$ cat config.mk
export PLATFORM = ihp-sg13g2
export DESIGN_NAME = stream_word_packer
export DESIGN_NICKNAME = d
export VERILOG_FILES = /design/src/rtl/stream_pkg.sv /design/src/rtl/stream_word_packer.sv
export SDC_FILE = /design/constraint.sdc
export NUM_CORES = 1
export LEC_CHECK = 0
export ABC_AREA = 1
export ABC_CLOCK_PERIOD_IN_PS = 13600
export BUFFER_PORTS_ARGS = -buffer_cell sg13g2_buf_1
export CORE_MARGIN = 22
export CORE_UTILIZATION = 55
export DETAILED_ROUTE_END_ITERATION = 6
export GPL_ROUTABILITY_DRIVEN = 0
export PLACE_DENSITY = 0.88
export SYNTH_ARGS = -nofsm -noshare
export SYNTH_HDL_FRONTEND = slang
export SYNTH_SLANG_ARGS = --single-unit
$ cat constraint.sdc
create_clock -name i_clk -period 13.6 [get_ports i_clk]
set_clock_uncertainty 0.1 [all_clocks]
set_input_delay 2.04 -clock i_clk [delete_from_list [all_inputs] [get_ports i_clk]]
set_output_delay 2.04 -clock i_clk [all_outputs]
set_load 0.05 [all_outputs]
$ cat src/rtl/stream_pkg.sv
// stream_pkg
//   Shared definitions for the word-to-beat packing datapath.
//   DEF_DATA_WIDTH / DEF_PACK_RATIO : default input word width and words per beat
//   KEEP_W                          : one keep bit per lane of a packed beat
//   beat_t                          : packed output beat {data, keep, last}
package stream_pkg;

    localparam int DEF_DATA_WIDTH = 32;
    localparam int DEF_PACK_RATIO = 4;
    localparam int KEEP_W         = DEF_PACK_RATIO;

    typedef struct packed {
        logic [DEF_DATA_WIDTH*DEF_PACK_RATIO-1:0] data;
        logic [KEEP_W-1:0]                        keep;
        logic                                     last;
    } beat_t;

endpackage

$ cat src/rtl/stream_word_packer.sv
// stream_word_packer
//   Pops DATA_WIDTH words from an upstream FIFO (valid/ready) and packs
//   PACK_RATIO consecutive words into one registered wide beat, lane 0 in the
//   LSBs. A last marker closes the beat early; unfilled lanes are zero and
//   their keep bits clear.
// Ports
//   i_clk, i_rst           : clock (rising edge), async active-high reset
//   i_valid_s, i_datain,
//   i_last_s, o_ready_s    : input word handshake, last qualified by valid
//   o_valid_m, o_dataout,
//   o_keep, o_last_m,
//   i_ready_m              : packed beat handshake toward the wide datapath
module stream_word_packer
    import stream_pkg::*;
#(
    parameter int DATA_WIDTH = DEF_DATA_WIDTH,
    parameter int PACK_RATIO = DEF_PACK_RATIO,
    parameter int CW         = $clog2(PACK_RATIO)
) (
    input  logic                           i_clk,
    input  logic                           i_rst,
    input  logic                           i_valid_s,
    input  logic [DATA_WIDTH-1:0]          i_datain,
    input  logic                           i_last_s,
    output logic                           o_ready_s,
    output logic                           o_valid_m,
    output logic [DATA_WIDTH*PACK_RATIO-1:0] o_dataout,
    output logic [PACK_RATIO-1:0]          o_keep,
    output logic                           o_last_m,
    input  logic                           i_ready_m
);

    logic [CW-1:0]                         cnt;
    logic [PACK_RATIO-1:0][DATA_WIDTH-1:0] acc;
    logic [PACK_RATIO-1:0][DATA_WIDTH-1:0] acc_nxt;
    logic [PACK_RATIO-1:0]                 keep_nxt;
    logic                                  in_xfer;
    logic                                  out_xfer;
    logic                                  beat_done;

    // Accept whenever the single output register is free or draining now.
    assign o_ready_s = !o_valid_m || i_ready_m;
    assign in_xfer   = i_valid_s && o_ready_s;
    assign out_xfer  = o_valid_m && i_ready_m;
    assign beat_done = in_xfer && (i_last_s || cnt == CW'(PACK_RATIO - 1));

    // Accumulator with the incoming word merged in. Lanes fill strictly in
    // order from lane 0, so the keep mask is every lane up to and including cnt.
    for (genvar j = 0; j < PACK_RATIO; j++) begin : g_lane
        assign acc_nxt[j]  = (in_xfer && cnt == CW'(j)) ? i_datain : acc[j];
        assign keep_nxt[j] = (CW'(j) <= cnt);
    end

    always_ff @(posedge i_clk or posedge i_rst) begin
        if (i_rst) begin
            cnt       <= '0;
            acc       <= '0;
            o_valid_m <= 1'b0;
            o_dataout <= '0;
            o_keep    <= '0;
            o_last_m  <= 1'b0;
        end else begin
            // Clearing on completion keeps unfilled lanes of the next beat zero.
            if (beat_done) begin
                cnt <= '0;
                acc <= '0;
            end else if (in_xfer) begin
                cnt <= cnt + 1'b1;
                acc <= acc_nxt;
            end

            // Completion wins over drain so a reload keeps valid high.
            if (beat_done) begin
                o_valid_m <= 1'b1;
                o_dataout <= acc_nxt;
                o_keep    <= keep_nxt;
                o_last_m  <= i_last_s;
            end else if (out_xfer) begin
                o_valid_m <= 1'b0;
            end
        end
    end

endmodule

-- Word level (Yosys, flattened, before mapping)
Cells that the tools add are included.
- add/subtract/negate cells: 1
- magnitude comparators: 3
- eq/ne operators: 3
- multiplexer cells: 10
- reductions and logical operators: 13
- operators by type and width (operator ; count):
    2-to-1 mux 128 bit ; 2
    2-to-1 mux 32 bit ; 4
    logical AND 1 bit ; 7
    equality test 2 bit (second input constant) ; 2
    less-or-equal comparator 2 bit (first input constant) ; 2
    2-to-1 mux 2 bit ; 2
    nonzero test 2 bit ; 2
    adder 2 x 1 -> 2 bit (second input constant) ; 1
    equality test 2 x 1 -> 1 bit (second input constant) ; 1
    less-or-equal comparator 1 x 2 -> 1 bit (first input constant) ; 1
    logical NOT 2 bit ; 1
    logical OR 1 bit ; 2
    2-to-1 mux 1 bit ; 2
    logical NOT 1 bit ; 1
- register bits: 264
- output and inout port bits: 135

-- Depth between registers and ports, before layout
Gate-level depths: netlist of the first run.
- depth after elaboration: 7
- mapped depth: 9

-- Worst setup path after synthesis of the first run
Ideal clock, no wire load.
- kind: input to output
- start: input i_ready_m
- end: output o_ready_s
- data arrival time: 2225 ps
- required time: 11460 ps
- slack: 9235 ps
- cell stages on the path: 2
- cell sequence: inv_2 nand2_2
- longest elaborated chain between the ends: 1
- RTL lines (element ; line ; source):
    start, declared ; stream_word_packer.sv:30 ; input logic i_ready_m
    logical OR 1 bit ; stream_word_packer.sv:42 ; assign o_ready_s = !o_valid_m || i_ready_m;
    end, declared ; stream_word_packer.sv:25 ; output logic o_ready_s,
No other way between the ends.

-- Worst setup path in the final report of the first run
Same ends and word-level chain as after synthesis.

==> out/summary.txt, run 1 <==
Clock power share: 26.3%
Vias in the first global route: 9912
NetSw: 0.705 mW
Max-Cap Viols: 0
Register bit total from synthesis: 264
Initial antenna violation count: 0
Tightest Hold Check Type: flip-flop to flip-flop
Total negative slack: 0 ps
Sequential share of power: 52.5%
Critical path endpoint category: output pin
Layout area overhead: 14.2%
P_int: 1.97 mW
Pin count of the biggest net entering global routing: 9
FF-to-FF setup slack: 11370 ps
Share of post-route cells with drive strength above 1: 3.67%
WHS Endpoint: acc[111]
Final Cycle Share: 33.5%
Startpoint types: input port
Final setup fails: 0
DRT Wirelength: 47000 um
Vias post-DR: 10.0k
Grt ovf: 0
WP data required: 11460 ps
GR Util All Layers: 10.3%
Clock slew seen by the registers of the worst setup and hold paths: 30 ps
Fmax: 219 MHz
RSZ-0062 raised after global routing: false
Core footprint: 0.0392 mm2
Starting density of the core: 56.2%
Hold Fails Final Rpt: 0
Clock latency on the worst-skew pair: 300 ps
Clk buf depth: 3
CTS tree: built
Vias per cell: 6.22
FILL cells: 1893
WL per Instance: 29.2 um
# Taps: 0
Slew headroom: 85.9%
Post-synthesis cell area: 0.0220 mm2
Crit path DAT: 2420 ps
Combinational share of power: 21.2%
RR Startpoint: cnt[1]
Syn_area_per_cell: 16.8 um2
Max-fanout violation count: 0
Net Sw Frac: 26.3%
Syn nets: 1352
Hold_buf cts: 0
Maximum VDD drop: 2.59 mV
Chip width: 244 um
Total CTS buffers: 42
WHS Path Cells: 2
Synth top area share: 58.7%
R2R depth: 10
Status: completed
I/O pins: 172
CP Class: input port to output pin
H-tree depth: 3
Layout Cells excl Fill: 1608
ANT nets after route: 0
Power per Cell Area: 106 mW/mm2
Post-Synthesis Cells: 1315
Cell count after placement: 1559
Worst hold start: acc[111]
Crit path time final: 4560 ps
Row Count: 52
Post-CTS Setup Bufs: 0
Cell taking the most area after synthesis: dfrbpq_1
Die ar.: 0.0596 mm2
Die Y: 244 um
First-pass GRT wire length: 70500 um
Clk sink count: 264
# nets final: 1640
Dpl hpwl: 36300 um
R2R Path End: acc[71]
# resized after CTS: 0
DR iter-0 viols: 705
Warnings, synthesis: 1
Worst-Margin Slew: 355 ps
ANT cells: 0
I/O Buffers: 171
Register area share after synthesis: 58.7%
Leakage: 1040 nW
Crit-path max FO: 4
DR pass1 iterations: 5
DRC: 0
Max-slew violation count: 0
Distinct cells, synth: 21
Top post-synthesis cells by area: dfrbpq_1 (59%), nand2_1 (13%), nand3_1 (11%), and3_1 (6.3%), inv_1 (4.1%)
Clock root cell: buf_8
cells by family after synthesis:
family / synth area share [%]
AOI/OAI and AO/OA: 0.453
buffers and inverters: 10.1
DFF: 58.7
and+or+nand+nor: 30.7
state kept, by name, summed over array words and instances, names as in the netlist:
register / count
o_last_m: 1
o_keep: 4
o_dataout: 128
cnt: 2
acc: 128
o_valid_m: 1
cells in the final DEF, fill, tap and decap left out:
cell and instances:
o21ai_1 6, inv_2 2, inv_4 1, inv_1 165, nor2b_1 1, nor2_2 1
a21oi_2 1, a21oi_1 2, nand2_1 388, buf_1 333, dfrbpq_1 264, nor2_1 21
a21o_1 1, buf_8 9, nand3_1 258, nand2_2 5, nand2b_1 1, buf_16 40
and3_1 109
metal layers:
metal   share of wire, %  up-vias  wire [um]  global-route usage [%]
Metal5             0.053        -         25                       0
Metal4               5.8        8       2750                   0.912
Metal3                44      411      20800                    15.8
Metal2                50     4625      23400                    25.7
Metal1                 -     4959          -                       -
synth_stat cells (all sizes together):
| library cell | instances |
|---|---|
| a21o | 1 |
| a21oi | 3 |
| and3 | 109 |
| buf | 89 |
| dfrbpq | 264 |
| inv | 168 |
| nand2 | 393 |
| nand2b | 1 |
| nand3 | 258 |
| nor2 | 22 |
| nor2b | 1 |
| o21ai | 6 |
per-stage QoR:
step	worst slack, ps	hold WS, ps	power [mW]	utilization (%)	instance area (um2)
finish	9040	175	2.68	64.1	25200
global route	9020	193	2.77	64.1	25200
CTS	9040	177	2.69	64.1	25200
detailed placement	9040	166	1.98	59.0	23100
global placement	9070	164	1.96	59.0	23100
floorplan	6790	155	1.85	-	22000
final cells by class:
cell class	instances	area [um2]	area share, %
clock buffer	49	2030	8.05
inverter	168	924	3.67
multi-input combinational	794	6880	27.3
sequential	264	12900	51.4
timing repair buffer	333	2420	9.60
worst max path at each step:
| stage | start | to | slack (ps) | cells past startpoint |
|---|---|---|---|---|
| 4_1_cts | i_ready_m | o_ready_s | 9040 | 4 |
| 3_5_place_dp | i_ready_m | o_ready_s | 9040 | 4 |
| 2_1_floorplan | i_rst | acc[0] | 6790 | 1 |
| 5_1_grt | i_ready_m | o_ready_s | 9020 | 4 |
| 3_3_place_gp | i_ready_m | o_ready_s | 9070 | 4 |
| 6_report | i_ready_m | o_ready_s | 9040 | 4 |
power groups by stage:
stage               clock network, mW  registers [mW]  logic (mW)
global route                    0.732            1.42       0.617
floorplan                           0            1.62       0.230
detailed placement                  0            1.42       0.566
global placement                    0            1.41       0.553
CTS                             0.706            1.41       0.573
finish                          0.704            1.41       0.568
critical path, cell delays in order:
cell     delay [ps]
buf_1            60
inv_2            40
nand2_2          70
buf_1           210
Note: power is estimated with default switching activity, not from simulation.
==> run 2, diff against run 1 <==
- ABC_CLOCK_PERIOD_IN_PS: 13600 -> 4100
- CORE_UTILIZATION: 55 -> 52
- PLACE_DENSITY: 0.88 -> 0.87
- clock period: 13.6 -> 4.1 ns (I/O delays scaled with it)
==> out/summary.txt, run 2 (synthesis gave the netlist of run 1 again) <==
H-tree depth: 3
Pin count of the biggest net entering global routing: 9
GR Util All Layers: 10.0%
RR Startpoint: cnt[1]
Most common cell after layout, fill and taps aside: nand2_1
Critical path's most frequent cell: buf_1
CP Class: input port to flip-flop
Final total power: 8.91 mW
Core footprint: 0.0419 mm2
R2R Path End: acc[32]
Crit path cell chain: buf_1 > inv_1 > a21oi_1 > buf_1 > buf_1 > buf_1 > buf_1 > buf_1 > buf_1 > nand3_1 > nand3_1 > nand2_1
FILL cells: 2097
Largest stage delay on the critical path: 200 ps
Power per Cell Area: 354 mW/mm2
Fmax: 450 MHz
Slew headroom: 85.6%
Starting density of the core: 52.6%
I/O Buffers: 171
DR pass1 iterations: 5
WP data required: 4180 ps
Max-fanout violation count: 0
Clock latency on the worst-skew pair: 310 ps
Crit-path max FO: 8
Leakage: 1210 nW
Vias in the first global route: 9957
# Taps: 0
Clock slew seen by the registers of the worst setup and hold paths: 20 ps
ANT cells: 0
DRT Wirelength: 47100 um
RSZ-0062 raised after global routing: false
WL per Instance: 29.3 um
Total negative slack: 0 ps
# resized after CTS: 0
Crit path DAT: 2300 ps
DR iter-0 viols: 692
Vias post-DR: 9829
R2R depth: 10
FF-to-FF setup slack: 2030 ps
Total CTS buffers: 42
WHS Endpoint: acc[117]
Share of post-route cells with drive strength above 1: 3.80%
Max-slew violation count: 0
Layout area overhead: 14.2%
# nets final: 1638
Die Y: 250 um
ANT nets after route: 0
Worst-Margin Slew: 362 ps
WHS Path Cells: 2
Hold_buf cts: 0
Vias per cell: 6.12
Status: completed
Grt ovf: 0
Worst setup path start: i_valid_s
Clk sink count: 264
I/O pins: 172
Clk buf depth: 3
Final Cycle Share: 54.2%
DRC: 0
Worst hold start: acc[117]
Final setup fails: 0
Crit path time final: 2220 ps
Hold Fails Final Rpt: 0
Crit path max-delay cell type: buf_1
Chip width: 250 um
Clock root cell: buf_8
Maximum VDD drop: 5.92 mV
Commonest cells after routing, fill and taps aside: nand2_1 (388), buf_1 (330), dfrbpq_1 (264), nand3_1 (258), inv_1 (164)
Initial antenna violation count: 0
CTS tree: built
Tightest Hold Check Type: flip-flop to flip-flop
Crit path max-delay family: buffers and inverters
First-pass GRT wire length: 72100 um
Critical path endpoint category: flip-flop
Dpl hpwl: 36000 um
Row Count: 54
Max-Cap Viols: 0
Startpoint types: input port
Die ar.: 0.0624 mm2
Biggest regs: acc: 128 flops, o_dataout: 128 flops, o_keep: 4 flops
WP buf/inv: 8
Post-CTS Setup Bufs: 0
==> run 2: where the power goes <==
group | internal, mW | switching, mW | total, mW
Combinational | 0.492 | 1.40 | 1.89
Sequential | 4.48 | 0.194 | 4.67
Clock | 1.57 | 0.771 | 2.34
==> run 2: area by class of cell <==
class	count	area, um2	share of cell area (%)
Clock buffer	49	2030	8.05
Inverter	168	925	3.68
Multi-Input combinational cell	794	6880	27.3
Timing Repair Buffer	331	2400	9.55
Sequential cell	264	12900	51.4
==> run 2: metal layers <==
metal   vias to the layer above  routed length [um]  global-route usage (%)
Metal5                        -                  39                       0
Metal4                        4                1620                   0.353
Metal3                      268               21400                    15.7
Metal2                     4605               24100                    25.1
Metal1                     4952                   -                       -
==> run 2: worst min-delay path, delay by kind of cell, from the launching register on <==
kind	cells	cell delay (ps)
flops	1	160
simple gates	1	30
buf+inv	1	40
==> run 2: how the worst max path moves through the flow <==
stage                               end  cells after the start  slack, ps
after floorplan                  acc[0]                      1        920
final                      o_dataout[2]                     12       1880
after global routing       o_dataout[2]                     12       1810
after global placement    o_dataout[69]                     12       1720
after CTS                  o_dataout[5]                     12       1960
after detailed placement   o_dataout[2]                     12       1630
==> run 2: stage by stage <==
| step | setup WS, ps | instances | hold WS [ps] | area (um2) | utilization, % |
|---|---|---|---|---|---|
| after floorplan | 922 | 1315 | 155 | 22000 | - |
| after global placement | 1720 | 1557 | 164 | 23100 | 55.2 |
| after detailed placement | 1630 | 1557 | 167 | 23100 | 55.2 |
| after CTS | 1960 | 1606 | 175 | 25200 | 60.0 |
| after global routing | 1810 | 1606 | 183 | 25200 | 60.0 |
| final | 1880 | 1606 | 172 | 25200 | 60.0 |
==> run 3, diff against run 2 <==
- ABC_AREA: 1 -> 0
- ABC_CLOCK_PERIOD_IN_PS: 4100 -> 2300
- CORE_UTILIZATION: 52 -> 55
- PLACE_DENSITY: 0.87 -> 0.88
- clock period: 4.1 -> 2.3 ns (I/O delays scaled with it)
==> out/summary.txt, run 3 <==
WL per Instance: 33.1 um
Grt ovf: 0
Share of post-route cells with drive strength above 1: 5.40%
Final Cycle Share: 75.4%
Hold_buf cts: 0
Vias per cell: 6.61
Net Sw Frac: 25.6%
Row Count: 53
Util after Layout: 62.6%
Biggest regs: acc: 128 flops, o_dataout: 128 flops, o_keep: 4 flops
Die ar.: 0.0601 mm2
Distinct cells, synth: 27
DR iter-0 viols: 438
Max-Cap Viols: 0
Worst-Margin Slew: 619 ps
Maximum VDD drop: 6.67 mV
Top post-synthesis cells by area: dfrbpq_1 (58%), mux2_1 (21%), nand4_1 (4.7%), o21ai_1 (4.0%), buf_8 (2.5%)
Crit path DAT: 1290 ps
Most common cell after layout, fill and taps aside: buf_1
Vias post-DR: 8331
Hold slack: 168 ps
Combinational share of power: 22.4%
Die Y: 245 um
DRC: 0
Core footprint: 0.0402 mm2
Status: completed
Crit-path max FO: 8
CTS tree: built
Layout area overhead: 13.0%
# Taps: 0
Clock power share: 26.6%
First-pass GRT wire length: 63600 um
Slew headroom: 75.3%
Count leader, synth: dfrbpq_1
Layout Cells excl Fill: 1260
# nets final: 1292
Post-CTS Setup Bufs: 0
I/O pins: 172
WHS Path Cells: 1
Warnings, synthesis: 1
R2R depth: 6
Syn_area_per_cell: 22.5 um2
Hold Fails Final Rpt: 0
Total CTS buffers: 42
Dpl hpwl: 31000 um
Synth top area share: 58.1%
Leakage: 1130 nW
Register area share after synthesis: 58.1%
Post-synthesis cell area: 0.0223 mm2
Clk buf depth: 3
Clock slew seen by the registers of the worst setup and hold paths: 20 ps
Cell count after placement: 1211
DRT Wirelength: 41700 um
Starting density of the core: 55.4%
Power per Cell Area: 623 mW/mm2
Max-fanout violation count: 0
I/O Buffers: 171
Synth cell count leaders: dfrbpq_1 (264), mux2_1 (257), inv_1 (104), o21ai_1 (99), nand4_1 (97)
Clock latency on the worst-skew pair: 300 ps
Chip width: 245 um
Clock root cell: buf_8
NetSw: 4.01 mW
ANT nets after route: 0
Pin count of the biggest net entering global routing: 9
WP data required: 1860 ps
Final total power: 15.7 mW
P_int: 11.7 mW
Total negative slack: 0 ps
DR pass1 iterations: 4
Post-Synthesis Cells: 991
GR Util All Layers: 9.00%
Synth Flop Type: dfrbpq_1
Register bit total from synthesis: 264
Clk sink count: 264
Final setup fails: 0
Max-slew violation count: 0
CP Class: flip-flop to output pin
Sequential share of power: 51.1%
Commonest cells after routing, fill and taps aside: buf_1 (319), dfrbpq_1 (264), mux2_1 (257), inv_1 (103), o21ai_1 (99)
Vias in the first global route: 8504
# resized after CTS: 0
Cell taking the most area after synthesis: dfrbpq_1
Critical path endpoint category: output pin
Tightest Hold Check Type: flip-flop to flip-flop
Syn nets: 1028
RSZ-0062 raised after global routing: false
Crit path time final: 1730 ps
H-tree depth: 3
Fmax: 577 MHz
Initial antenna violation count: 0
ANT cells: 0
Startpoint types: flip-flop
==> run 3: power groups by stage <==
stage / clock network, mW / logic, mW / registers, mW
final: 4.16 / 3.50 / 8.00
after global routing: 4.34 / 3.73 / 8.09
after detailed placement: 0 / 3.51 / 8.05
after floorplan: 0 / 1.64 / 9.16
after CTS: 4.18 / 3.55 / 8.01
after global placement: 0 / 3.46 / 8.02
==> run 3: worst max-delay path, stage by stage, from the launching register on <==
cell and delay, ps:
dfrbpq_1 190, nor2b_2 110, inv_2 50, buf_1 160, buf_1 210, buf_1 270
==> run 3: worst paths after layout <==
path,startpoint,endpoint,slack [ps]
max in group asynchronous,i_rst,o_dataout[118],1180
min in group asynchronous,i_rst,acc[44],200
worst min register to register,acc[98],acc[98],170
worst max-delay path,o_valid_m,o_ready_s,570
worst min-delay path,acc[98],acc[98],170
worst max register to register,cnt[0],o_dataout[77],570
==> run 3: final cells by class <==
| cell class | instances | area, um2 |
|---|---|---|
| Inverter | 105 | 579 |
| Fill cell | 1810 | 15000 |
| Timing Repair Buffer | 332 | 2440 |
| Clock buffer | 49 | 2030 |
| Multi-Input combinational cell | 510 | 7170 |
| Sequential cell | 264 | 12900 |
==> run 3: per-layer routing <==
metal	wire [um]	vias to the layer above	global-route usage, %
Metal4	1580	0	0.144
Metal5	0	-	0
Metal2	22900	3913	24.0
Metal1	-	4172	-
Metal3	17200	246	13.1
==> run 3: through the flow <==
stage	area, um2	setup WS [ps]
3_5_place_dp	23100	360
5_1_grt	25100	402
3_3_place_gp	23100	483
2_1_floorplan	22300	489
6_report	25100	566
4_1_cts	25100	512
==> run 3: cells by family after synthesis <==
logic type / Yosys count / synth area share [%]
XOR/XNOR: 1 / 0.0652
flip-flops: 264 / 58.1
AO/OA/AOI/OAI: 103 / 4.28
AND/OR/NAND/NOR: 149 / 6.93
buffers and inverters: 217 / 9.69
multiplexers: 257 / 20.9
